### src/rtl/instr_mem_fetch_if.sv
// Fetch handshake and program-port bundle between the fetch stage and the instruction store.
interface instr_mem_fetch_if #(
  parameter int unsigned DATA_W = 16,
  parameter int unsigned ADDR_W = 16,
  parameter int unsigned CNT_W  = 16
);
  logic              fetch_req;
  logic [ADDR_W-1:0] fetch_addr;
  logic              stall;
  logic              flush;
  logic [DATA_W-1:0] instruction;
  logic              instr_valid;
  logic [ADDR_W-1:0] instr_addr;
  logic              addr_fault;
  logic              prog_we;
  logic [ADDR_W-1:0] prog_addr;
  logic [DATA_W-1:0] prog_data;
  logic              prog_err;
  logic [CNT_W-1:0]  fetch_count;

  modport master (
    output fetch_req, fetch_addr, stall, flush, prog_we, prog_addr, prog_data,
    input  instruction, instr_valid, instr_addr, addr_fault, prog_err, fetch_count
  );

  modport slave (
    input  fetch_req, fetch_addr, stall, flush, prog_we, prog_addr, prog_data,
    output instruction, instr_valid, instr_addr, addr_fault, prog_err, fetch_count
  );
endinterface

### src/rtl/instr_mem_fetch.sv
// Synchronous-read instruction store with a programming port, a fetch handshake
// (stall/flush) and out-of-range fetches that return the NOP encoding.
module instr_mem_fetch #(
  parameter int unsigned          DATA_W   = 16,
  parameter int unsigned          ADDR_W   = 16,
  parameter int unsigned          DEPTH    = 32,
  parameter logic [DATA_W-1:0]    NOP_WORD = 16'hFFFF,
  parameter int unsigned          CNT_W    = 16
) (
  input logic                clk,
  input logic                rst_n,
  instr_mem_fetch_if.slave   bus
);
  localparam int unsigned IdxW = (DEPTH > 1) ? $clog2(DEPTH) : 1;
  // One extra bit so DEPTH == 2**ADDR_W still compares correctly.
  localparam logic [ADDR_W:0] DepthCmp = (ADDR_W + 1)'(DEPTH);

  logic [DATA_W-1:0] mem_q [DEPTH] = '{default: NOP_WORD};

  logic [DATA_W-1:0] instr_q, instr_d;
  logic              valid_q, valid_d;
  logic [ADDR_W-1:0] addr_q, addr_d;
  logic              fault_q, fault_d;
  logic              prog_err_q, prog_err_d;
  logic [CNT_W-1:0]  cnt_q, cnt_d;

  logic            fetch_in_range, prog_in_range, accept, bypass;
  logic [IdxW-1:0] fetch_idx, prog_idx;

  always_comb begin
    fetch_in_range = {1'b0, bus.fetch_addr} < DepthCmp;
    prog_in_range  = {1'b0, bus.prog_addr} < DepthCmp;
    fetch_idx      = bus.fetch_addr[IdxW-1:0];
    prog_idx       = bus.prog_addr[IdxW-1:0];
    accept         = bus.fetch_req && !bus.stall && !bus.flush;
    bypass         = bus.prog_we && (bus.prog_addr == bus.fetch_addr);
  end

  // Memory is deliberately outside the reset domain so programs survive reset.
  always_ff @(posedge clk) begin
    if (bus.prog_we && prog_in_range) begin
      mem_q[prog_idx] <= bus.prog_data;
    end
  end

  always_comb begin
    instr_d    = instr_q;
    valid_d    = valid_q;
    addr_d     = addr_q;
    fault_d    = fault_q;
    cnt_d      = cnt_q;
    prog_err_d = bus.prog_we && !prog_in_range;
    if (bus.flush) begin
      instr_d = NOP_WORD;
      valid_d = 1'b0;
      fault_d = 1'b0;
    end else if (bus.stall) begin
      // hold everything
    end else if (accept) begin
      valid_d = 1'b1;
      addr_d  = bus.fetch_addr;
      cnt_d   = cnt_q + 1'b1;
      if (fetch_in_range) begin
        instr_d = bypass ? bus.prog_data : mem_q[fetch_idx];
        fault_d = 1'b0;
      end else begin
        instr_d = NOP_WORD;
        fault_d = 1'b1;
      end
    end else begin
      valid_d = 1'b0;
    end
  end

  always_ff @(posedge clk or negedge rst_n) begin
    if (!rst_n) begin
      instr_q    <= NOP_WORD;
      valid_q    <= 1'b0;
      addr_q     <= '0;
      fault_q    <= 1'b0;
      prog_err_q <= 1'b0;
      cnt_q      <= '0;
    end else begin
      instr_q    <= instr_d;
      valid_q    <= valid_d;
      addr_q     <= addr_d;
      fault_q    <= fault_d;
      prog_err_q <= prog_err_d;
      cnt_q      <= cnt_d;
    end
  end

  assign bus.instruction = instr_q;
  assign bus.instr_valid = valid_q;
  assign bus.instr_addr  = addr_q;
  assign bus.addr_fault  = fault_q;
  assign bus.prog_err    = prog_err_q;
  assign bus.fetch_count = cnt_q;
endmodule

### src/flat_wrapper.sv
// flat-port wrapper written by rule: the top's interface ports become plain ports
module instr_mem_fetch_flat 
#(
  parameter int unsigned          DATA_W   = 16,
  parameter int unsigned          ADDR_W   = 16,
  parameter int unsigned          DEPTH    = 32,
  parameter logic [DATA_W-1:0]    NOP_WORD = 16'hFFFF,
  parameter int unsigned          CNT_W    = 16
)
  (clk, rst_n, bus_fetch_req, bus_fetch_addr, bus_stall, bus_flush, bus_prog_we, bus_prog_addr, bus_prog_data, bus_instruction, bus_instr_valid, bus_instr_addr, bus_addr_fault, bus_prog_err, bus_fetch_count);
  instr_mem_fetch_if #(.DATA_W(DATA_W), .ADDR_W(ADDR_W), .CNT_W(CNT_W)) bus_i ();
  input logic clk;
  input logic rst_n;
  input wire logic [$bits(bus_i.fetch_req)-1:0] bus_fetch_req;
  input wire logic [$bits(bus_i.fetch_addr)-1:0] bus_fetch_addr;
  input wire logic [$bits(bus_i.stall)-1:0] bus_stall;
  input wire logic [$bits(bus_i.flush)-1:0] bus_flush;
  input wire logic [$bits(bus_i.prog_we)-1:0] bus_prog_we;
  input wire logic [$bits(bus_i.prog_addr)-1:0] bus_prog_addr;
  input wire logic [$bits(bus_i.prog_data)-1:0] bus_prog_data;
  output wire logic [$bits(bus_i.instruction)-1:0] bus_instruction;
  output wire logic [$bits(bus_i.instr_valid)-1:0] bus_instr_valid;
  output wire logic [$bits(bus_i.instr_addr)-1:0] bus_instr_addr;
  output wire logic [$bits(bus_i.addr_fault)-1:0] bus_addr_fault;
  output wire logic [$bits(bus_i.prog_err)-1:0] bus_prog_err;
  output wire logic [$bits(bus_i.fetch_count)-1:0] bus_fetch_count;
  assign bus_i.fetch_req = bus_fetch_req;
  assign bus_i.fetch_addr = bus_fetch_addr;
  assign bus_i.stall = bus_stall;
  assign bus_i.flush = bus_flush;
  assign bus_i.prog_we = bus_prog_we;
  assign bus_i.prog_addr = bus_prog_addr;
  assign bus_i.prog_data = bus_prog_data;
  assign bus_instruction = bus_i.instruction;
  assign bus_instr_valid = bus_i.instr_valid;
  assign bus_instr_addr = bus_i.instr_addr;
  assign bus_addr_fault = bus_i.addr_fault;
  assign bus_prog_err = bus_i.prog_err;
  assign bus_fetch_count = bus_i.fetch_count;
  instr_mem_fetch #(.DATA_W(DATA_W), .ADDR_W(ADDR_W), .DEPTH(DEPTH), .NOP_WORD(NOP_WORD), .CNT_W(CNT_W)) u_core (.clk(clk), .rst_n(rst_n), .bus(bus_i));
endmodule
### config.mk
export PLATFORM = asap7
export DESIGN_NAME = instr_mem_fetch_flat
export DESIGN_NICKNAME = d
export VERILOG_FILES = /design/src/rtl/instr_mem_fetch_if.sv /design/src/rtl/instr_mem_fetch.sv /design/src/flat_wrapper.sv
export SDC_FILE = /design/constraint.sdc
export NUM_CORES = 1
export LEC_CHECK = 0
export BUFFER_PORTS_ARGS = -buffer_cell BUFx2_ASAP7_75t_R
export CORE_ASPECT_RATIO = 1.5
export CORE_MARGIN = 1
export CORE_UTILIZATION = 40
export CORNER = TC
export DETAILED_ROUTE_END_ITERATION = 6
export HOLD_SLACK_MARGIN = 10.0
export PLACE_DENSITY = 0.59
export SLEW_MARGIN = 20
export SYNTH_ARGS = -nofsm -noshare
export SYNTH_HDL_FRONTEND = slang
export SYNTH_SLANG_ARGS = --single-unit
### constraint.sdc
# times in ps, capacitances in fF
create_clock -name clk -period 480 [get_ports clk]
set_input_delay 24 -clock clk [delete_from_list [all_inputs] [get_ports clk]]
set_output_delay 24 -clock clk [all_outputs]
set_load 2 [all_outputs]
### asap7_excerpts/config.mk
# Excerpt of asap7/config.mk
# The design's config.mk overrides what is set with ?=.
export DONT_USE_CELLS          = *x1p*_ASAP7* *xp*_ASAP7*
export DONT_USE_CELLS          += SDF* ICG*
export IO_PLACER_H             ?= M4
export IO_PLACER_V             ?= M5
export PLACE_DENSITY ?= 0.60
export MIN_ROUTING_LAYER       ?= M2
export MIN_CLK_ROUTING_LAYER   ?= M4
export MAX_ROUTING_LAYER       ?= M7
### asap7_excerpts/tech.lef
# Excerpt of asap7/lef/asap7_tech_1x_201209.lef
LAYER M1
  TYPE ROUTING ;
  DIRECTION VERTICAL ;
  PITCH 0.036 ;
  WIDTH 0.018 ;
END M1
LAYER M2
  TYPE ROUTING ;
  DIRECTION HORIZONTAL ;
  WIDTH 0.018 ;
  PITCH 0.045 0.036 ;
END M2
LAYER M3
  TYPE ROUTING ;
  DIRECTION VERTICAL ;
  PITCH 0.036 ;
  WIDTH 0.018 ;
END M3
LAYER M4
  TYPE ROUTING ;
  DIRECTION HORIZONTAL ;
  PITCH 0.048 ;
  WIDTH 0.024 ;
END M4
LAYER M5
  TYPE ROUTING ;
  DIRECTION VERTICAL ;
  PITCH 0.048 ;
  WIDTH 0.024 ;
END M5
LAYER M6
  TYPE ROUTING ;
  DIRECTION HORIZONTAL ;
  PITCH 0.064 ;
  WIDTH 0.032 ;
END M6
LAYER M7
  TYPE ROUTING ;
  DIRECTION VERTICAL ;
  PITCH 0.064 ;
  WIDTH 0.032 ;
  TYPE ROUTING ;
  DIRECTION VERTICAL ;
END M7
# Excerpt of asap7/lef/asap7sc7p5t_28_R_1x_220121a.lef
SITE asap7sc7p5t
  CLASS CORE ;
  SIZE 0.054 BY 0.270 ;
END asap7sc7p5t
### asap7_excerpts/setRC.tcl
# Excerpt of asap7/setRC.tcl
# kohm/um and fF/um, for estimates until the routed wires are extracted.
set_layer_rc -layer M2 -resistance 4.62311E-02 -capacitance 1.84542E-01
set_layer_rc -layer M3 -resistance 3.63251E-02 -capacitance 1.53955E-01
set_layer_rc -layer M4 -resistance 2.03083E-02 -capacitance 1.89434E-01
set_layer_rc -layer M5 -resistance 1.93005E-02 -capacitance 1.71593E-01
set_layer_rc -layer M6 -resistance 1.18619E-02 -capacitance 1.76146E-01
set_layer_rc -layer M7 -resistance 1.25311E-02 -capacitance 1.47030E-01
set_wire_rc -signal -resistance 3.23151E-02 -capacitance 1.73323E-01
set_wire_rc -clock -resistance 5.13971E-02 -capacitance 1.44549E-01
### asap7_excerpts/cells.lib
/* Parts of the Liberty data used for synthesis and timing (excerpt, values as in the source). It
   holds, for a selection of cell families, the type with the most instances after synthesis of the
   first run. It also covers part of the worst setup path after layout of the first run. Delay
   tables are given for some arcs of that path, cut to the rows and columns near its slews and
   loads. Where several tables fit an arc's edges, the slowest sets its delay; tables that set no
   delay on this path are left out. The other tables are samples, cut to their first index points.
   Units and nominal conditions, the same in each file, are given once. Everything else is left out.
   */
/* asap7/lib/NLDM/asap7sc7p5t_AO_RVT_TT_nldm_211120.lib.gz */
library (asap7sc7p5t_AO_RVT_TT_nldm_211120) {
  delay_model : table_lookup;
  capacitive_load_unit (1,ff);
  leakage_power_unit : "1pW";
  time_unit : "1ps";
  voltage_unit : "1V";
  input_threshold_pct_fall : 50;
  input_threshold_pct_rise : 50;
  nom_temperature : 25;
  nom_voltage : 0.7;
  output_threshold_pct_fall : 50;
  output_threshold_pct_rise : 50;
  slew_lower_threshold_pct_fall : 10;
  slew_lower_threshold_pct_rise : 10;
  slew_upper_threshold_pct_fall : 90;
  slew_upper_threshold_pct_rise : 90;
  operating_conditions (PVT_0P7V_25C) {
    process : 1;
    temperature : 25;
    voltage : 0.7;
  }
  cell (AO21x1_ASAP7_75t_R) {
    area : 0.08748;
    leakage_power () {
      value : 121.333;
    }
    pin (Y) {
      direction : output;
      function : "(A1 * A2) + (B)";
    }
    pin (A1) {
      direction : input;
      capacitance : 0.556025;
    }
    pin (A2) {
      direction : input;
      capacitance : 0.57002;
    }
    pin (B) {
      direction : input;
      capacitance : 0.570737;
    }
  }
}
/* asap7/lib/NLDM/asap7sc7p5t_OA_RVT_TT_nldm_211120.lib.gz */
library (asap7sc7p5t_OA_RVT_TT_nldm_211120) {
  cell (OA21x2_ASAP7_75t_R) {
    area : 0.10206;
    leakage_power () {
      value : 177.822;
    }
    pin (Y) {
      direction : output;
      function : "(A1 * B) + (A2 * B)";
    }
    pin (A1) {
      direction : input;
      capacitance : 0.554684;
    }
    pin (A2) {
      direction : input;
      capacitance : 0.584891;
    }
    pin (B) {
      direction : input;
      capacitance : 0.572654;
    }
  }
}
/* asap7/lib/NLDM/asap7sc7p5t_SEQ_RVT_TT_nldm_220123.lib */
library (asap7sc7p5t_SEQ_RVT_TT_nldm_220123) {
  lu_table_template (delay_template_7x7) {
    variable_1 : input_net_transition;
    variable_2 : total_output_net_capacitance;
  }
  power_lut_template (passive_power_template_7x1) {
    variable_1 : input_transition_time;
  }
  cell (DFFASRHQNx1_ASAP7_75t_R) {
    area : 0.37908;
    pin (QN) {
      direction : output;
      function : "IQN";
      timing () {
        related_pin : "CLK";
        timing_sense : non_unate;
        timing_type : rising_edge;
        cell_fall (delay_template_7x7) {
          index_1 ("5, 10, 20, 40");
          index_2 ("1.44, 2.88");
          values ( \
            "58.133, 67.2161", \
            "59.8579, 68.9454", \
            "63.2169, 72.3062", \
            "68.8819, 77.9739" \
          );
        }
      }
    }
    pin (CLK) {
      direction : input;
      capacitance : 0.462899;
    }
    pin (D) {
      direction : input;
      capacitance : 0.561679;
    }
    pin (RESETN) {
      direction : input;
      capacitance : 0.73979;
    }
    pin (SETN) {
      direction : input;
      capacitance : 1.07945;
    }
    ff (IQN,IQNN) {
      clear : "!SETN";
      clocked_on : "CLK";
      next_state : "!D";
      preset : "!RESETN";
    }
  }
  cell (DFFHQNx1_ASAP7_75t_R) {
    area : 0.2916;
    leakage_power () {
      value : 229.737;
    }
    pin (QN) {
      direction : output;
      function : "IQN";
    }
    pin (CLK) {
      direction : input;
      capacitance : 0.474736;
      internal_power () {
        when : "(!D * !QN)";
        fall_power (passive_power_template_7x1) {
          index_1 ("5, 10, 20");
          values ( \
            "0.573837, 0.570405, 0.564506" \
          );
        }
      }
    }
    pin (D) {
      direction : input;
      capacitance : 0.558822;
    }
    ff (IQN,IQNN) {
      clocked_on : "CLK";
      next_state : "!D";
    }
  }
}
/* asap7/lib/NLDM/asap7sc7p5t_SIMPLE_RVT_TT_nldm_211120.lib.gz */
library (asap7sc7p5t_SIMPLE_RVT_TT_nldm_211120) {
  lu_table_template (delay_template_7x7_x1) {
    variable_1 : input_net_transition;
    variable_2 : total_output_net_capacitance;
  }
  cell (NAND2x1_ASAP7_75t_R) {
    area : 0.08748;
    leakage_power () {
      value : 91.2355;
    }
    pin (Y) {
      direction : output;
      function : "(!A) + (!B)";
    }
    pin (A) {
      direction : input;
      capacitance : 0.990183;
    }
    pin (B) {
      direction : input;
      capacitance : 0.990331;
    }
  }
  cell (OR3x1_ASAP7_75t_R) {
    area : 0.08748;
    pin (Y) {
      direction : output;
      function : "(A) + (B) + (C)";
      timing () {
        related_pin : "C";
        timing_sense : positive_unate;
        timing_type : combinational;
        cell_fall (delay_template_7x7_x1) {
          index_1 ("10, 20, 40");
          index_2 ("1.44, 2.88");
          values ( \
            "32.6708, 38.621", \
            "34.7543, 40.6799", \
            "38.4776, 44.4442" \
          );
        }
      }
    }
    pin (A) {
      direction : input;
      capacitance : 0.591509;
    }
    pin (B) {
      direction : input;
      capacitance : 0.553062;
    }
    pin (C) {
      direction : input;
      capacitance : 0.553348;
    }
  }
  cell (OR4x1_ASAP7_75t_R) {
    area : 0.10206;
    pin (Y) {
      direction : output;
      function : "(A) + (B) + (C) + (D)";
      timing () {
        related_pin : "B";
        timing_sense : positive_unate;
        timing_type : combinational;
        cell_fall (delay_template_7x7_x1) {
          index_1 ("10, 20, 40");
          index_2 ("0.72, 1.44, 2.88");
          values ( \
            "35.3552, 39.434, 46.0291", \
            "37.5363, 41.6042, 48.1986", \
            "42.1769, 46.2311, 52.866" \
          );
        }
      }
      timing () {
        related_pin : "D";
        timing_sense : positive_unate;
        timing_type : combinational;
        cell_fall (delay_template_7x7_x1) {
          index_1 ("20, 40, 80");
          index_2 ("0.72, 1.44, 2.88, 5.76, 11.52");
          values ( \
            "39.549, 43.6281, 50.2253, 61.2706, 80.98", \
            "42.9612, 47.0284, 53.5922, 64.6341, 84.3385", \
            "47.8582, 52.0525, 58.8766, 70.0989, 89.9795" \
          );
        }
      }
    }
    pin (A) {
      direction : input;
      capacitance : 0.596175;
    }
    pin (B) {
      direction : input;
      capacitance : 0.551855;
    }
    pin (C) {
      direction : input;
      capacitance : 0.547777;
    }
    pin (D) {
      direction : input;
      capacitance : 0.567232;
    }
  }
  cell (XNOR2x1_ASAP7_75t_R) {
    area : 0.17496;
    pin (Y) {
      direction : output;
      function : "(A * B) + (!A * !B)";
      timing () {
        related_pin : "B";
        timing_sense : negative_unate;
        timing_type : combinational;
        when : "!A";
        cell_rise (delay_template_7x7_x1) {
          index_1 ("5, 10, 20, 40");
          index_2 ("0.72, 1.44");
          values ( \
            "10.1242, 13.0372", \
            "11.5028, 14.4283", \
            "13.9732, 17.0987", \
            "17.5456, 21.2578" \
          );
        }
      }
    }
    pin (A) {
      direction : input;
      capacitance : 1.51956;
    }
    pin (B) {
      direction : input;
      capacitance : 1.51635;
    }
  }
}
======== Yosys cells after proc, flatten, opt, wreduce, memory -nomap -nowiden ========
Memory sizes are Yosys's and may differ from the RTL's.
Cells that the tools add are included.
storage, ports and cells
  register bits ........................... 51
  memory bits (writable) .................. 512
  input port bits ......................... 54
  output and inout port bits .............. 51
  memories kept ........................... 1
operators by class
  add/subtract/negate cells ............... 1
  $lt $le $gt $ge ......................... 2
  equality and inequality tests ........... 2
  multiplexer cells ....................... 14
  bitwise operators ....................... 2
  reduce and logical (&&, ||, !) cells .... 11
memory list
  name          depth  bits a word  rd ports  clocked after Yosys merged registers in  wr ports  RTL line               source
  u_core.mem_q  32     16           1         0                                        1         instr_mem_fetch.sv:18  logic [DATA_W-1:0] mem_q [DEPTH] = '{default: NOP_WORD};
operator list
  kind                   count
  $mux 16                5
  $lt 16x6->1 const B    2
  $add 16x1->16 const B  1
  $eq 16x16->1           1
  $mux 1                 9
  $logic_and 1x1->1      5
  $logic_not 1->1        3
  $reduce_and 3->1       1
  $ne 2x1->1 const B     1
  $not 1->1              2
  $reduce_and 2->1       1
  $reduce_bool 2->1      1

======== Depth between registers and ports, before layout ========
Gate-level depths: netlist of the first run.
  depth in word-level cells ............... 7
  gate-level depth with buffers ........... 10
  depth with buffers taken out ............ 7

======== Worst setup path before layout of the first run ========
OpenSTA, ideal clock, no wires.
  kind .................................... reg-to-reg
  from .................................... register u_core.cnt_q[1], in the netlist u_core.bus.fetch_count[1]
  to ...................................... register u_core.cnt_q[15], in the netlist u_core.bus.fetch_count[15]
  setup time .............................. 26.2 ps
  arrival time ............................ 343.1 ps
  data required time ...................... 453.8 ps
  setup slack ............................. 110.7 ps
  cell stages (with the launch flop) ...... 8
  path buffers ............................ 0
  period minus slack after synthesis ...... 369.3 ps
  cell sequence ........................... DFFASRHQNx1 -> OR4x1 -> OR3x1 -> OR4x1 -> OR5x1 -> OR4x1 -> OR3x1 -> XNOR2x1
between the ends
  longest elaborated chain between the ends .. 1
RTL lines
  item                    RTL line               source
  start, declared         instr_mem_fetch.sv:25  logic [CNT_W-1:0] cnt_q, cnt_d;
  start signal, assigned  instr_mem_fetch.sv:89  cnt_q <= cnt_d;
  $add 16x1->16           instr_mem_fetch.sv:62  cnt_d = cnt_q + 1'b1;
No other way between the ends.
A chain may end at the register's enable or synchronous reset.

======== Worst setup path after layout of the first run ========
Same ends and word-level chain as after synthesis.

======== Cells and area after synthesis of the first run, for the excerpt's cell types ========
cells by type
  cell              count  total area (µm²)
  NAND2x1           553    48.376
  OA21x2            539    55.010
  DFFHQNx1          512    149.299
  AO21x1            280    24.494
  OR3x1             103    9.010
  DFFASRHQNx1       51     19.333
  OR4x1             8      0.816
  XNOR2x1           2      0.350
  other types (21)  994    84.622
  total             3042   391.313

======== Worst setup path after layout of the first run, arc by arc ========
With extracted wires. A load is pins plus wire; the timer also models wire resistance, so a delay can differ from the table's value at that load.
launch
  kind .................................... reg-to-reg
  launch clock arrival .................... 101.4 ps
arc by arc
  cell         arc      transitions  input wire delay (ps)  slew at the input (ps)  fanout  load (fF)  cell delay (ps)
  DFFASRHQNx1  CLK->QN  rise->fall   0.0                    17.3                    3       2.04       66.0
  OR4x1        B->Y     fall->fall   0.1                    32.7                    1       0.98       41.9
  OR3x1        C->Y     fall->fall   0.2                    15.9                    3       2.46       38.0
  OR4x1        D->Y     fall->fall   0.3                    24.3                    4       3.41       52.7
  OR5x1        E->Y     fall->fall   0.4                    33.7                    4       3.55       64.9
  OR4x1        D->Y     fall->fall   0.6                    37.7                    2       2.14       49.7
  OR3x1        C->Y     fall->fall   0.3                    24.9                    1       1.62       36.4
  XNOR2x1      B->Y     fall->rise   0.1                    18.8                    1       0.73       13.7
end of the path
  arrival time ............................ 466.8 ps
  data required time ...................... 561.3 ps
  setup slack ............................. 94.5 ps

==> metrics list, run 1 <==
- WL M3: 5.11 mm
* Number of hold violations in the final report: 0
- The most critical setup path has its startpoint at u_core.bus.fetch_count[1].
* Area of the core region: 970 um2
* Slowest stage cell, crit path: DFFASRHQNx1_ASAP7_75t_R
* End of the worst hold path: u_core.mem_q[5][15]
- For this run, the number of Yosys warnings is 1.
* Post-Place Worst Slack: 57.7 ps
- For this design, the CTS-stage hold fixing added 98 buffers.
- The detailed router put a total of 3.64 mm of wire on M2.
* Power per cell area: 6510 nW/um2
* HPWL after detailed placement: 6.12 mm
* Switching power total: 0.670 mW
- The via count of the first global-routing pass came to 24300.
- Entering global routing, the biggest net connects 84 pins.
* Cell chosen for the clock root: BUFx8_ASAP7_75t_R
- Summing the sequential cell areas from Yosys gives 43.1% of the chip area.
- Worst clock skew: 12.2 ps
- The later pin in the worst-skew pair is clocked with a latency of 104 ps.
* Gate Count Post-Synth: 3042
- The routed design uses 798 um of M4 wire.
- The first global-routing pass estimated 14.4 mm of wire.
* # resized after CTS: 0
- Most used cells in the layout excluding fill and tap cells: NAND2x1_ASAP7_75t_R, OA21x2_ASAP7_75t_R, DFFHQNx1_ASAP7_75t_R
* Ordered cell list for the critical path: OR4x1 > OR3x1 > OR4x1 > OR5x1 > OR4x1 > OR3x1 > XNOR2x1
* Net switching fraction of the power: 24.6%
- The critical path contains buffers and inverters numbering 0 combined.
* Iteration count of the initial detailed-routing pass: 4
* Netlist Area Pre-Place: 391 um2
- Maximum clock rate: 2590 MHz
- Compared with the post-synthesis result, the final layout area differs by 7.14%.
- Global routing used 10.3% of the available tracks.
- The repair_antennas step left the layout with diodes totalling 0.
- Measured along the y axis, the die boundary spans 40.3 um.
* Tightest Pin Transition: 191 ps
- Clock-pin slew was measured on the worst setup and hold paths at 21 ps.
- Largest stage delay on the critical path: 66 ps
- Post-route ant nets: 0
- By instance count, the cell type seen most on the critical path is OR4x1_ASAP7_75t_R.
* Worst r2r path cells: 7
- After synthesis, the cell types taking the most area are DFFHQNx1_ASAP7_75t_R, OA21x2_ASAP7_75t_R, NAND2x1_ASAP7_75t_R.
* Category of the worst setup path launch point: flop
* Horiz. Die Dim: 27.5 um
* DRC violations left: 0
* Data arrival time of the worst path: 467 ps
- Outcome: finished clean
- Setup violations remaining at the end of the flow were counted as 0.
* Max-cap violation count: 0
- Nets: 3175
* Number of buffers inserted during clock tree synthesis: 28
- The congestion estimate from routability-driven global placement came to 0.570.
* Worst min-delay path startpoint: bus_prog_data[15]
- For this design the static power due to leakage is 420 nW.
- Worst hold path stage count: 3
- H-tree levels: 1
* Global-route congestion overflow total: 0
- The final critical path takes up 80.3% of the cycle.
* Worst reg-to-reg setup slack: 95 ps
* Worst hold path class: in -> reg
- Quantity of I/O buffers inserted on ports: 104
- R2R Path Start: u_core.bus.fetch_count[1]
* Number of logic stages on the critical path including buffering: 7
- The number of pins with negative max-slew slack in the final report was 0.
- The floorplan step defined a die boundary enclosing 1110 um2.
- In this run, placement finished with an instance count of 3346.
- After routing, the total negative slack on setup checks comes to 0 ps.
- Leading cell type in the layout, fill and taps excluded: NAND2x1_ASAP7_75t_R
* Endpoint of the worst register-to-register path: u_core.bus.fetch_count[15]
* Worst slew slack as a fraction of its limit: 40.5%
- By startpoint and endpoint, the worst setup path is classified as reg -> reg.
- Number of buffers between clock root and the deepest sink: 3
- Combinational fraction of design power: 10.3%
- Setup repair after global routing left no endpoint under its margin.
- Setup repair bufs after CTS: 0
- Synthesis inferred 563 register bits.
* Via count: 27500
- Share of the synthesized area in the top cell type: 38.2%
* Worst Setup Slack, final: 94.5 ps
- Number of filler cells placed in the layout: 4676
- Proportion of layout cells with a drive suffix above 1: 37.9%
* Category of the worst setup path capture point: flop
- A synthesized cell averages 0.129 um2.
- IR analysis of the VDD net gives a maximum drop of 3400 uV.
* Top-level I/O count: 105
* Post-synth top area cell: DFFHQNx1_ASAP7_75t_R
* Post-layout minimum cycle time: 385 ps
* Maximum fanout encountered on the critical timing path: 4
* Number of sinks on the clock net: 563
- After floorplanning, the core was divided into 141 placement rows.
- The initial utilization of the core area, before any placement, comes to 40.3%.
- Cell family with the largest share of critical-path delay: simple AND/OR/NAND/NOR gates
- Number of DRC markers after the initial detailed-route iteration: 714
- The synthesized netlist contains 29 unique library cells.
- CTS tree: done
- Per report_power, the clock group accounts for 38.7% of the total.
* Post-Layout Cell Count: 3496
- Routed vias/inst: 7.86
- Routed wire length: 9.76 mm
* Wire per inst: 2.79 um
- Register share of total power: 50.9%
- For the worst setup path, the data required time is 561 ps.
- Internal power contribution: 2.06 mW
==> routing by layer <==
layer | track usage, % | share of wire [%]
M7 | 0 | 0.041
M6 | 0 | 0
M5 | 1.71 | 2.0
M4 | 1.46 | 8.2
M3 | 22.7 | 52
M2 | 23.6 | 37
==> cell families (layout without fill, tap and decap cells) <==
family / count (synthesis) / after routing / synth area share (%)
compound gates: 1119 / 1119 / 29.8
other cells: 1 / 51 / 0.0112
flops: 563 / 563 / 43.1
buf+inv: 523 / 574 / 7.92
simple gates: 815 / 815 / 18.3
xor+xnor: 21 / 21 / 0.868
==> worst reg2reg max path: cells and delay by family (launching register included) <==
family / cells / stage delay (ps)
xor+xnor: 1 / 14
flops: 1 / 66
simple gates: 6 / 285
==> final cells by class <==
cell class / instances / area [um2] / area share (%)
clock buffers: 43 / 12.5 / 2.98
clock inverters: 9 / 0.714 / 0.170
inverters: 246 / 10.8 / 2.58
multi-input cells: 1955 / 192 / 45.7
flip-flops and latches: 563 / 169 / 40.2
well taps: 353 / 10.3 / 2.46
tie cells: 51 / 2.23 / 0.532
repair buffers: 276 / 22.4 / 5.35
==> registers in the layout, indices dropped and copies added, names as in the netlist <==
signal,flops
u_core.mem_q,512
u_core.bus.fetch_count,16
u_core.bus.instr_addr,16
u_core.bus.instruction,16
u_core.bus.addr_fault,1
u_core.bus.instr_valid,1
u_core.bus.prog_err,1
==> synth_stat cells <==
| cell | n |
|---|---|
| AND2x2_ASAP7_75t_R | 103 |
| AND3x1_ASAP7_75t_R | 20 |
| AND4x1_ASAP7_75t_R | 7 |
| AND5x1_ASAP7_75t_R | 1 |
| AO21x1_ASAP7_75t_R | 280 |
| AO221x1_ASAP7_75t_R | 6 |
| AO22x1_ASAP7_75t_R | 28 |
| AOI211x1_ASAP7_75t_R | 16 |
| AOI21x1_ASAP7_75t_R | 17 |
| AOI22x1_ASAP7_75t_R | 17 |
| BUFx2_ASAP7_75t_R | 275 |
| BUFx3_ASAP7_75t_R | 2 |
| DFFASRHQNx1_ASAP7_75t_R | 51 |
| DFFHQNx1_ASAP7_75t_R | 512 |
| INVx1_ASAP7_75t_R | 246 |
| NAND2x1_ASAP7_75t_R | 553 |
| NOR2x1_ASAP7_75t_R | 13 |
| OA211x2_ASAP7_75t_R | 194 |
| OA21x2_ASAP7_75t_R | 539 |
| OA222x2_ASAP7_75t_R | 1 |
| OA22x2_ASAP7_75t_R | 1 |
| OAI21x1_ASAP7_75t_R | 20 |
| OR2x2_ASAP7_75t_R | 3 |
| OR3x1_ASAP7_75t_R | 103 |
| OR4x1_ASAP7_75t_R | 8 |
| OR5x1_ASAP7_75t_R | 4 |
| TIEHIx1_ASAP7_75t_R | 1 |
| XNOR2x1_ASAP7_75t_R | 2 |
| XNOR2x2_ASAP7_75t_R | 19 |
==> how the worst max path moves through the flow <==
stage / to
after floorplan: u_core.bus.fetch_count[15]
after global placement: u_core.mem_q[2][2]
after detailed placement: u_core.mem_q[2][2]
after CTS: u_core.bus.fetch_count[15]
after global routing: u_core.bus.fetch_count[15]
final: u_core.bus.fetch_count[15]
==> per-stage QoR <==
step	hold WS (ps)	utilization [%]	area (um2)	power (mW)
2_1_floorplan	-2.67	-	394	1.63
3_3_place_gp	47.2	41.1	399	1.70
3_5_place_dp	48.2	41.1	399	1.70
4_1_cts	10.2	43.2	419	2.74
5_1_grt	12.7	43.2	419	2.78
6_report	14.1	43.2	419	2.73
==> power by group through the flow <==
stage	Combinational [mW]	Sequential, mW	Clock (mW)
floorplan	0.193	1.44	0
global placement	0.261	1.44	0
detailed placement	0.262	1.44	0
CTS	0.281	1.39	1.07
global route	0.292	1.39	1.10
finish	0.282	1.39	1.06
(Power assumes the default switching activity.)
==> run 2: changes to the inputs <==
--- a/config.mk
+++ b/config.mk
@@ -12,7 +12,7 @@
 export CORNER = TC
 export DETAILED_ROUTE_END_ITERATION = 6
 export HOLD_SLACK_MARGIN = 10.0
-export PLACE_DENSITY = 0.59
+export PLACE_DENSITY = 0.61
 export SLEW_MARGIN = 20
 export SYNTH_ARGS = -nofsm -noshare
 export SYNTH_HDL_FRONTEND = slang
==> constraint.sdc (replaced) <==
# times in ps, capacitances in fF
create_clock -name clk -period 335 [get_ports clk]
set_input_delay 16.75 -clock clk [delete_from_list [all_inputs] [get_ports clk]]
set_output_delay 16.75 -clock clk [all_outputs]
set_load 2 [all_outputs]
==> metrics list, run 2 (synthesis gave the netlist of run 1 again) <==
* Outcome: finished, violations left
* Violated checks: negative setup slack
- The number of DRC markers after the initial detailed-route iteration came to 595 (-17%).
- Clock tree synthesis selected as its root buffer the cell BUFx8_ASAP7_75t_R.
- Number of buffers between clock root and the deepest sink: 3 (unchanged)
- The top cell types in the final layout, fill and taps aside, are NAND2x1_ASAP7_75t_R, OA21x2_ASAP7_75t_R, DFFHQNx1_ASAP7_75t_R.
- The global routing usage summed across all routing layers is 10.6% (+0.36 points).
- The number of setup violations in the final report came to 3 (+3).
* Number of hold violations in the final report: 0 (unchanged)
- The number of cell instances on the worst register-to-register path was 7 (unchanged).
- Final clock period utilization by the worst path: 103% (+23 points)
- Power per cell area: 8950 nW/um2 (+37%)
* Register with the most flip-flops: u_core.mem_q
- Insertion delay to the later sink of the worst-skew pair: 108 ps (+5 ps)
* Horiz. Die Dim: 27.5 um (unchanged)
- Worst slew slack as a fraction of its limit: 34.9% (-5.5 points)
- The initial core utilization is 40.3% (unchanged).
- The total congestion overflow is 0 (unchanged).
- The via count of the first global-routing pass was 25400 (+4.3%).
- The library cell used most frequently in the layout, excluding fill and tap cells, is NAND2x1_ASAP7_75t_R.
- Post-route ant nets: 0 (unchanged)
- The antenna diode count came to 0 (unchanged).
- By startpoint and endpoint, the worst setup path is classified as reg -> reg.
- The final weighted congestion in routability-driven placement came to 0.576 (+1.0%).
- Number of buffers inserted during clock tree synthesis: 29 (+3.6%)
- Req. time, crit path: 418 ps (-143 ps)
- The maximum fanout count along the critical path was 3 (-1).
* Die H: 40.3 um (unchanged)
* Area of the core region: 970 um2 (unchanged)
- The routed wire length on M3 was 5.46 mm (+7.0%).
- The routed wire length came to 10.1 mm (+3.9%).
- The H-tree depth was 1 (unchanged).
- Iteration count of the initial detailed-routing pass: 4 (unchanged)
- Utilization of the core after routing: 45.1% (+1.9 points)
- Sum of negative setup slack: -21.4 ps (-21.4 ps)
- Synth-to-Final Area Change: 12.0%
- Category of the worst setup path launch point: flop
* Last element of the critical path: u_core.bus.fetch_count[15]
* DRC violations left: 0 (unchanged)
* Wire per inst: 2.76 um (-1.3%)
- The instance count after placement with tap cells included came to 3478 (+3.9%).
* Final Max Tran Viols: 0 (unchanged)
- The half-perimeter wire length of the detailed placement result came to 6.60 mm (+7.9%).
- Data arrival time of the worst path: 429 ps (-38 ps)
* Unrepaired setup endpoints after global routing: yes
- Maximum clock rate: 2890 MHz (+11%)
* Number of placement rows: 141 (unchanged)
* R2R Path Start: u_core.bus.fetch_count[1]
- Max-cap violation count: 0 (unchanged)
* Die footprint: 1110 um2 (unchanged)
* Worst min-delay path startpoint: bus_prog_data[7]
- The via count is 28500 (+3.7%).
* # resized after CTS: 0 (unchanged)
* Wire length of the first global-routing pass: 14.9 mm (+3.3%)
- Post-Layout Cell Count: 3677 (+5.2%)
- The post-layout worst setup margin was -10.9 ps (-105 ps).
- Worst Hold Margin: 14.9 ps (+0.892 ps)
- The I/O pin total came to 105 (unchanged).
* Routed vias/inst: 7.75 (-1.4%)
- Endpoint of the worst register-to-register path: u_core.bus.fetch_count[15]
* Maximum number of pins on one net before global-route repair: 65 (-23%)
* M4 Wirelength: 826 um (+3.5%)
- The peak ir drop on the vdd network is 5310 uV (+56%).
- Proportion of layout cells with a drive suffix above 1: 41.2% (+3.4 points)
* Category of the worst setup path capture point: flop
* Quantity of I/O buffers inserted on ports: 104 (unchanged)
- Worst reg-to-reg setup slack: -11 ps (-105 ps)
* Startpoint of the worst setup timing path: u_core.bus.fetch_count[1]
- In this run the worst hold path is classified as in -> reg.
- The number of nets in the layout is 3355 (+5.7%).
* Length of routed wiring on M2: 3.67 mm (+0.80%)
- Leakage Power: 460 nW (+9.3%)
- Post-layout minimum cycle time: 346 ps (-39.6 ps)
- The CTS sink count was 563 (unchanged).
- TritonCTS built the clock tree.
* Clock transition at the registers of the reported paths: 21 ps (about the same)
- Max reg flops: 512 (unchanged)
* Number of filler cells placed in the layout: 4638 (-0.81%)
- Worst clock skew: 13.7 ps (+1.51 ps)
- The number of cells on the worst hold path is 3 (unchanged).
- Tightest Pin Transition: 208 ps (+17.7 ps)
## run 2: changes by cell type in the layout (fill, tap and decap cells not counted), sizes merged
cell / before / now
INV: 255 / 259
BUF: 319 / 495
CKINVDC: 0 / 1
## run 2: worst max-delay path, stage by stage (launching register included)
cell and delay, ps:
DFFASRHQNx1_ASAP7_75t_R 62, OR4x1_ASAP7_75t_R 41, OR3x1_ASAP7_75t_R 34, OR4x1_ASAP7_75t_R 46, OR5x1_ASAP7_75t_R 46, OR4x1_ASAP7_75t_R 42
OR3x1_ASAP7_75t_R 37, XNOR2x1_ASAP7_75t_R 14
## run 2: how the worst min path moves through the flow
| stage | end |
|---|---|
| detailed placement | u_core.bus.instr_addr[13] |
| global placement | u_core.bus.instr_addr[14] |
| global route | u_core.mem_q[10][3] |
| finish | u_core.mem_q[1][7] |
| CTS | u_core.bus.instr_addr[2] |
| floorplan | u_core.bus.instruction[0] |
## run 2: cell type report
cell class              count  area [um2]  area share [%]
repair buffers            455        41.3            9.43
flip-flops and latches    563         169            38.5
clock inverters            14        1.47           0.336
multi-input cells        1955         192            43.7
inverters                 246        10.8            2.47
tie cells                  51        2.23           0.509
well taps                 353        10.3            2.35
clock buffers              40        11.7            2.67
## run 2: routing by layer
| layer | share of wire, % | track usage (%) |
|---|---|---|
| M6 | 0 | 0 |
| M4 | 8.2 | 1.29 |
| M3 | 54 | 24.4 |
| M7 | 0 | 0 |
| M2 | 36 | 23.9 |
| M5 | 1.7 | 1.45 |
## run 2: report_power, final
part	leakage (nW)	total, mW	switching (mW)	internal [mW]
Combinational	321	0.435	0.248	0.187
Sequential	119	1.99	0.0131	1.98
Clock	19.9	1.49	0.727	0.767
## run 2: timing repair
item	CTS	global route
endpoints found under the hold margin	600	3
hold buffers	140	1
setup endpoints to repair	3	3
setup buffers	3	1
pin swaps	6	3
## run 2: metrics by stage
stage	total power, mW	setup WS (ps)	instance area (um2)
after global routing	3.99	-18.2	438
after detailed placement	2.46	-24.1	414
final	3.92	-10.9	438
after CTS	3.93	-9.08	438
after floorplan	2.34	-23.9	394
after global placement	2.46	-21.6	414
==> run 3: changes to the inputs <==
--- a/config.mk
+++ b/config.mk
@@ -13,6 +13,7 @@
 export DETAILED_ROUTE_END_ITERATION = 6
 export HOLD_SLACK_MARGIN = 10.0
 export PLACE_DENSITY = 0.61
+export RECOVER_POWER = 100
 export SLEW_MARGIN = 20
 export SYNTH_ARGS = -nofsm -noshare
 export SYNTH_HDL_FRONTEND = slang
==> metrics list, run 3 (synthesis gave the netlist of run 1 again) <==
- Largest stage delay on the critical path: 62 ps (about the same)
* Maximum clock rate: 2890 MHz (-0.12%)
* Cell count after placement: 3478 (unchanged)
- The worst register-to-register path ends at u_core.bus.fetch_count[15].
* Worst clock skew: 13.9 ps (+0.249 ps)
- Wire per inst: 2.76 um (about the same)
- Clock transition at the registers of the reported paths: 19 ps (-2 ps)
* Wire length of the first global-routing pass: 14.9 mm (unchanged)
* Data arrival time of the worst path: 430 ps (about the same)
* Synth-to-Final Area Change: 10.8%
- The count of non-filler cells in the finished layout came to 3677 (unchanged).
- The via count of the first global-routing pass is 25400 (unchanged).
- Routed vias/inst: 7.71 (-0.56%)
* Number of logic stages on the critical path including buffering: 7 (unchanged)
* Tightest Pin Transition: 202 ps (-6.07 ps)
- The number of buffers inserted during clock tree synthesis was 29 (unchanged).
* Number of sinks on the clock net: 563 (unchanged)
- Worst Setup Slack, final: -11.3 ps (-0.427 ps)
- The critical path starts at u_core.bus.fetch_count[1].
* Global-route congestion overflow total: 0 (unchanged)
* Post-layout total power: 3.92 mW (about the same)
- Last element of the critical path: u_core.bus.fetch_count[15]
* Final Max Tran Viols: 0 (unchanged)
* Number of buffers between clock root and the deepest sink: 3 (unchanged)
- The number of flip-flops under the largest register name was 512 (unchanged).
- The routed wire length is 10.1 mm (about the same).
- The final period utilization was 103% (+0.13 points).
* R2R Path Start: u_core.bus.fetch_count[1]
- Worst reg-to-reg setup slack: -11 ps (about the same)
- Slowest stage cell, crit path: DFFASRHQNx1_ASAP7_75t_R
- Number of placement rows: 141 (unchanged)
- Power per cell area: 9040 nW/um2 (+1.0%)
* Horiz. Die Dim: 27.5 um (unchanged)
- Setup repair after global routing could not meet its margin everywhere.
- The initial core utilization was 40.3% (unchanged).
* Area of the core region: 970 um2 (unchanged)
- Violated checks: negative setup slack
* Max-cap violation count: 0 (unchanged)
* Post-route ant nets: 0 (unchanged)
- The peak ir drop on the vdd network was 5300 uV (about the same).
* Cell family with the largest share of critical-path delay: simple AND/OR/NAND/NOR gates
- u_core.mem_q holds more flip-flops than any other register.
* Leakage Power: 442 nW (-3.9%)
- DRC violations left: 0 (unchanged)
- In this run the worst hold path is classified as in -> reg.
- GRT Overall Usage: 10.6% (unchanged)
- # resized after CTS: 0 (unchanged)
- The insertion delay of the later-clocked pin in the worst-skew pair came to 109 ps (about the same).
- Quantity of I/O buffers inserted on ports: 104 (unchanged)
* Most used cells in the layout excluding fill and tap cells: NAND2x1_ASAP7_75t_R, OA21x2_ASAP7_75t_R, DFFHQNx1_ASAP7_75t_R
* CP bufs+invs: 0 (unchanged)
- The number of nets in the layout was 3355 (unchanged).
- The worst setup path is launched from a flop.
- The fraction of final layout cells sized beyond drive strength 1 is 41.2% (unchanged).
- Worst r2r path cells: 7 (unchanged)
- Total of endpoints with negative setup slack in the final report: 3 (unchanged)
- The via count was 28400 (-0.56%).
- Area used by multi-input combinational logic: 192 um2 (unchanged)
- Leading cell type in the layout, fill and taps excluded: NAND2x1_ASAP7_75t_R
- STA classifies the critical path endpoint as a flop.
- Die footprint: 1110 um2 (unchanged)
- Cell chosen for the clock root: BUFx8_ASAP7_75t_R
- Die H: 40.3 um (unchanged)
- The final weighted congestion in routability-driven placement came to 0.576 (unchanged).
- Number of filler cells placed in the layout: 4726 (+1.9%)
* Worst slew slack as a fraction of its limit: 36.8% (+1.9 points)
- Req. time, crit path: 419 ps (about the same)
- Outcome: finished, violations left
* Type of the worst setup path: reg -> reg
* Ant. Diodes: 0 (unchanged)
- The maximum number of pins on one net before global-route repair was 65 (unchanged).
- CTS tree: done
- The length of the first detailed-routing pass in iterations was 4 (unchanged).
- H-tree levels: 1 (unchanged)
- The half-perimeter wire length of the detailed placement result was 6.60 mm (unchanged).
- The final critical delay including setup and external delays came to 346 ps (+0.427 ps).
- Number of hold violations in the final report: 0 (unchanged)
- Counting stages on the worst path, the most repeated cell is OR4x1_ASAP7_75t_R.
- Maximum fanout encountered on the critical timing path: 3 (unchanged)
* Sequential cell area: 169 um2 (unchanged)
* Top-level I/O count: 105 (unchanged)
- Number of DRC markers after the initial detailed-route iteration: 628 (+5.5%)
- The critical path goes through OR4x1 > OR3x1 > OR4x1 > OR5x1 > OR4x1 > OR3x1 > XNOR2x1.
run 3: worst min path at each step:
stage                             startpoint                   endpoint  slack (ps)  cells after the start
final                       bus_prog_data[7]        u_core.mem_q[27][7]          14                      3
after global routing        bus_prog_data[3]        u_core.mem_q[10][3]          11                      3
after CTS                  bus_fetch_addr[2]   u_core.bus.instr_addr[2]          10                      4
after detailed placement  bus_fetch_addr[13]  u_core.bus.instr_addr[13]          46                      2
after floorplan                        rst_n  u_core.bus.instruction[0]         -10                      0
after global placement    bus_fetch_addr[14]  u_core.bus.instr_addr[14]          46                      2
run 3: final cells by class:
| cell class | instances | area share (%) |
|---|---|---|
| tap | 353 | 2.37 |
| multi-input combinational | 1955 | 44.2 |
| clock buffer | 40 | 2.70 |
| clock inverter | 14 | 0.340 |
| tie | 51 | 0.515 |
| sequential | 563 | 38.9 |
| inverter | 246 | 2.49 |
| timing repair buffer | 455 | 8.48 |
run 3: power by group:
| part | internal, mW | switching (mW) | leakage, nW |
|---|---|---|---|
| clock | 0.767 | 0.727 | 19.9 |
| sequential | 1.98 | 0.0130 | 119 |
| combinational | 0.186 | 0.248 | 303 |
run 3: per-layer routing:
metal	GRT usage (%)	part of all wire (%)	up-vias	wire (um)
M6	0	0	0	0
M4	1.29	8.3	141	840
M7	0	0	-	0
M5	1.45	1.6	0	167
M1	-	-	10600	-
M3	24.4	54	1526	5460
M2	23.9	36	16000	3660
run 3: worst reg2reg max path: cells and delay by family, from the launching register on:
family,cells,stage delay [ps]
simple gates,6,248
flops,1,62
xor+xnor,1,14
run 3: timing repair:
action                                 in CTS  in global routing
hold buffers                              140                  1
pin swaps                                   6                  3
setup endpoints to repair                   3                  3
endpoints found under the hold margin     600                  3
setup buffers                               3                  1
run 3: stage by stage:
step                      hold slack, ps  cell area [um2]  worst slack, ps  utilization [%]  TNS [ps]
final                               14.2              434            -11.3             44.7     -22.6
after global routing                11.3              434            -18.2             44.7     -43.3
after CTS                           10.3              438            -9.08             45.1     -23.0
after detailed placement            45.8              414            -24.1             42.7     -5504
after global placement              45.7              414            -21.6             42.7     -4817
after floorplan                    -9.92              394            -23.9                -     -45.2
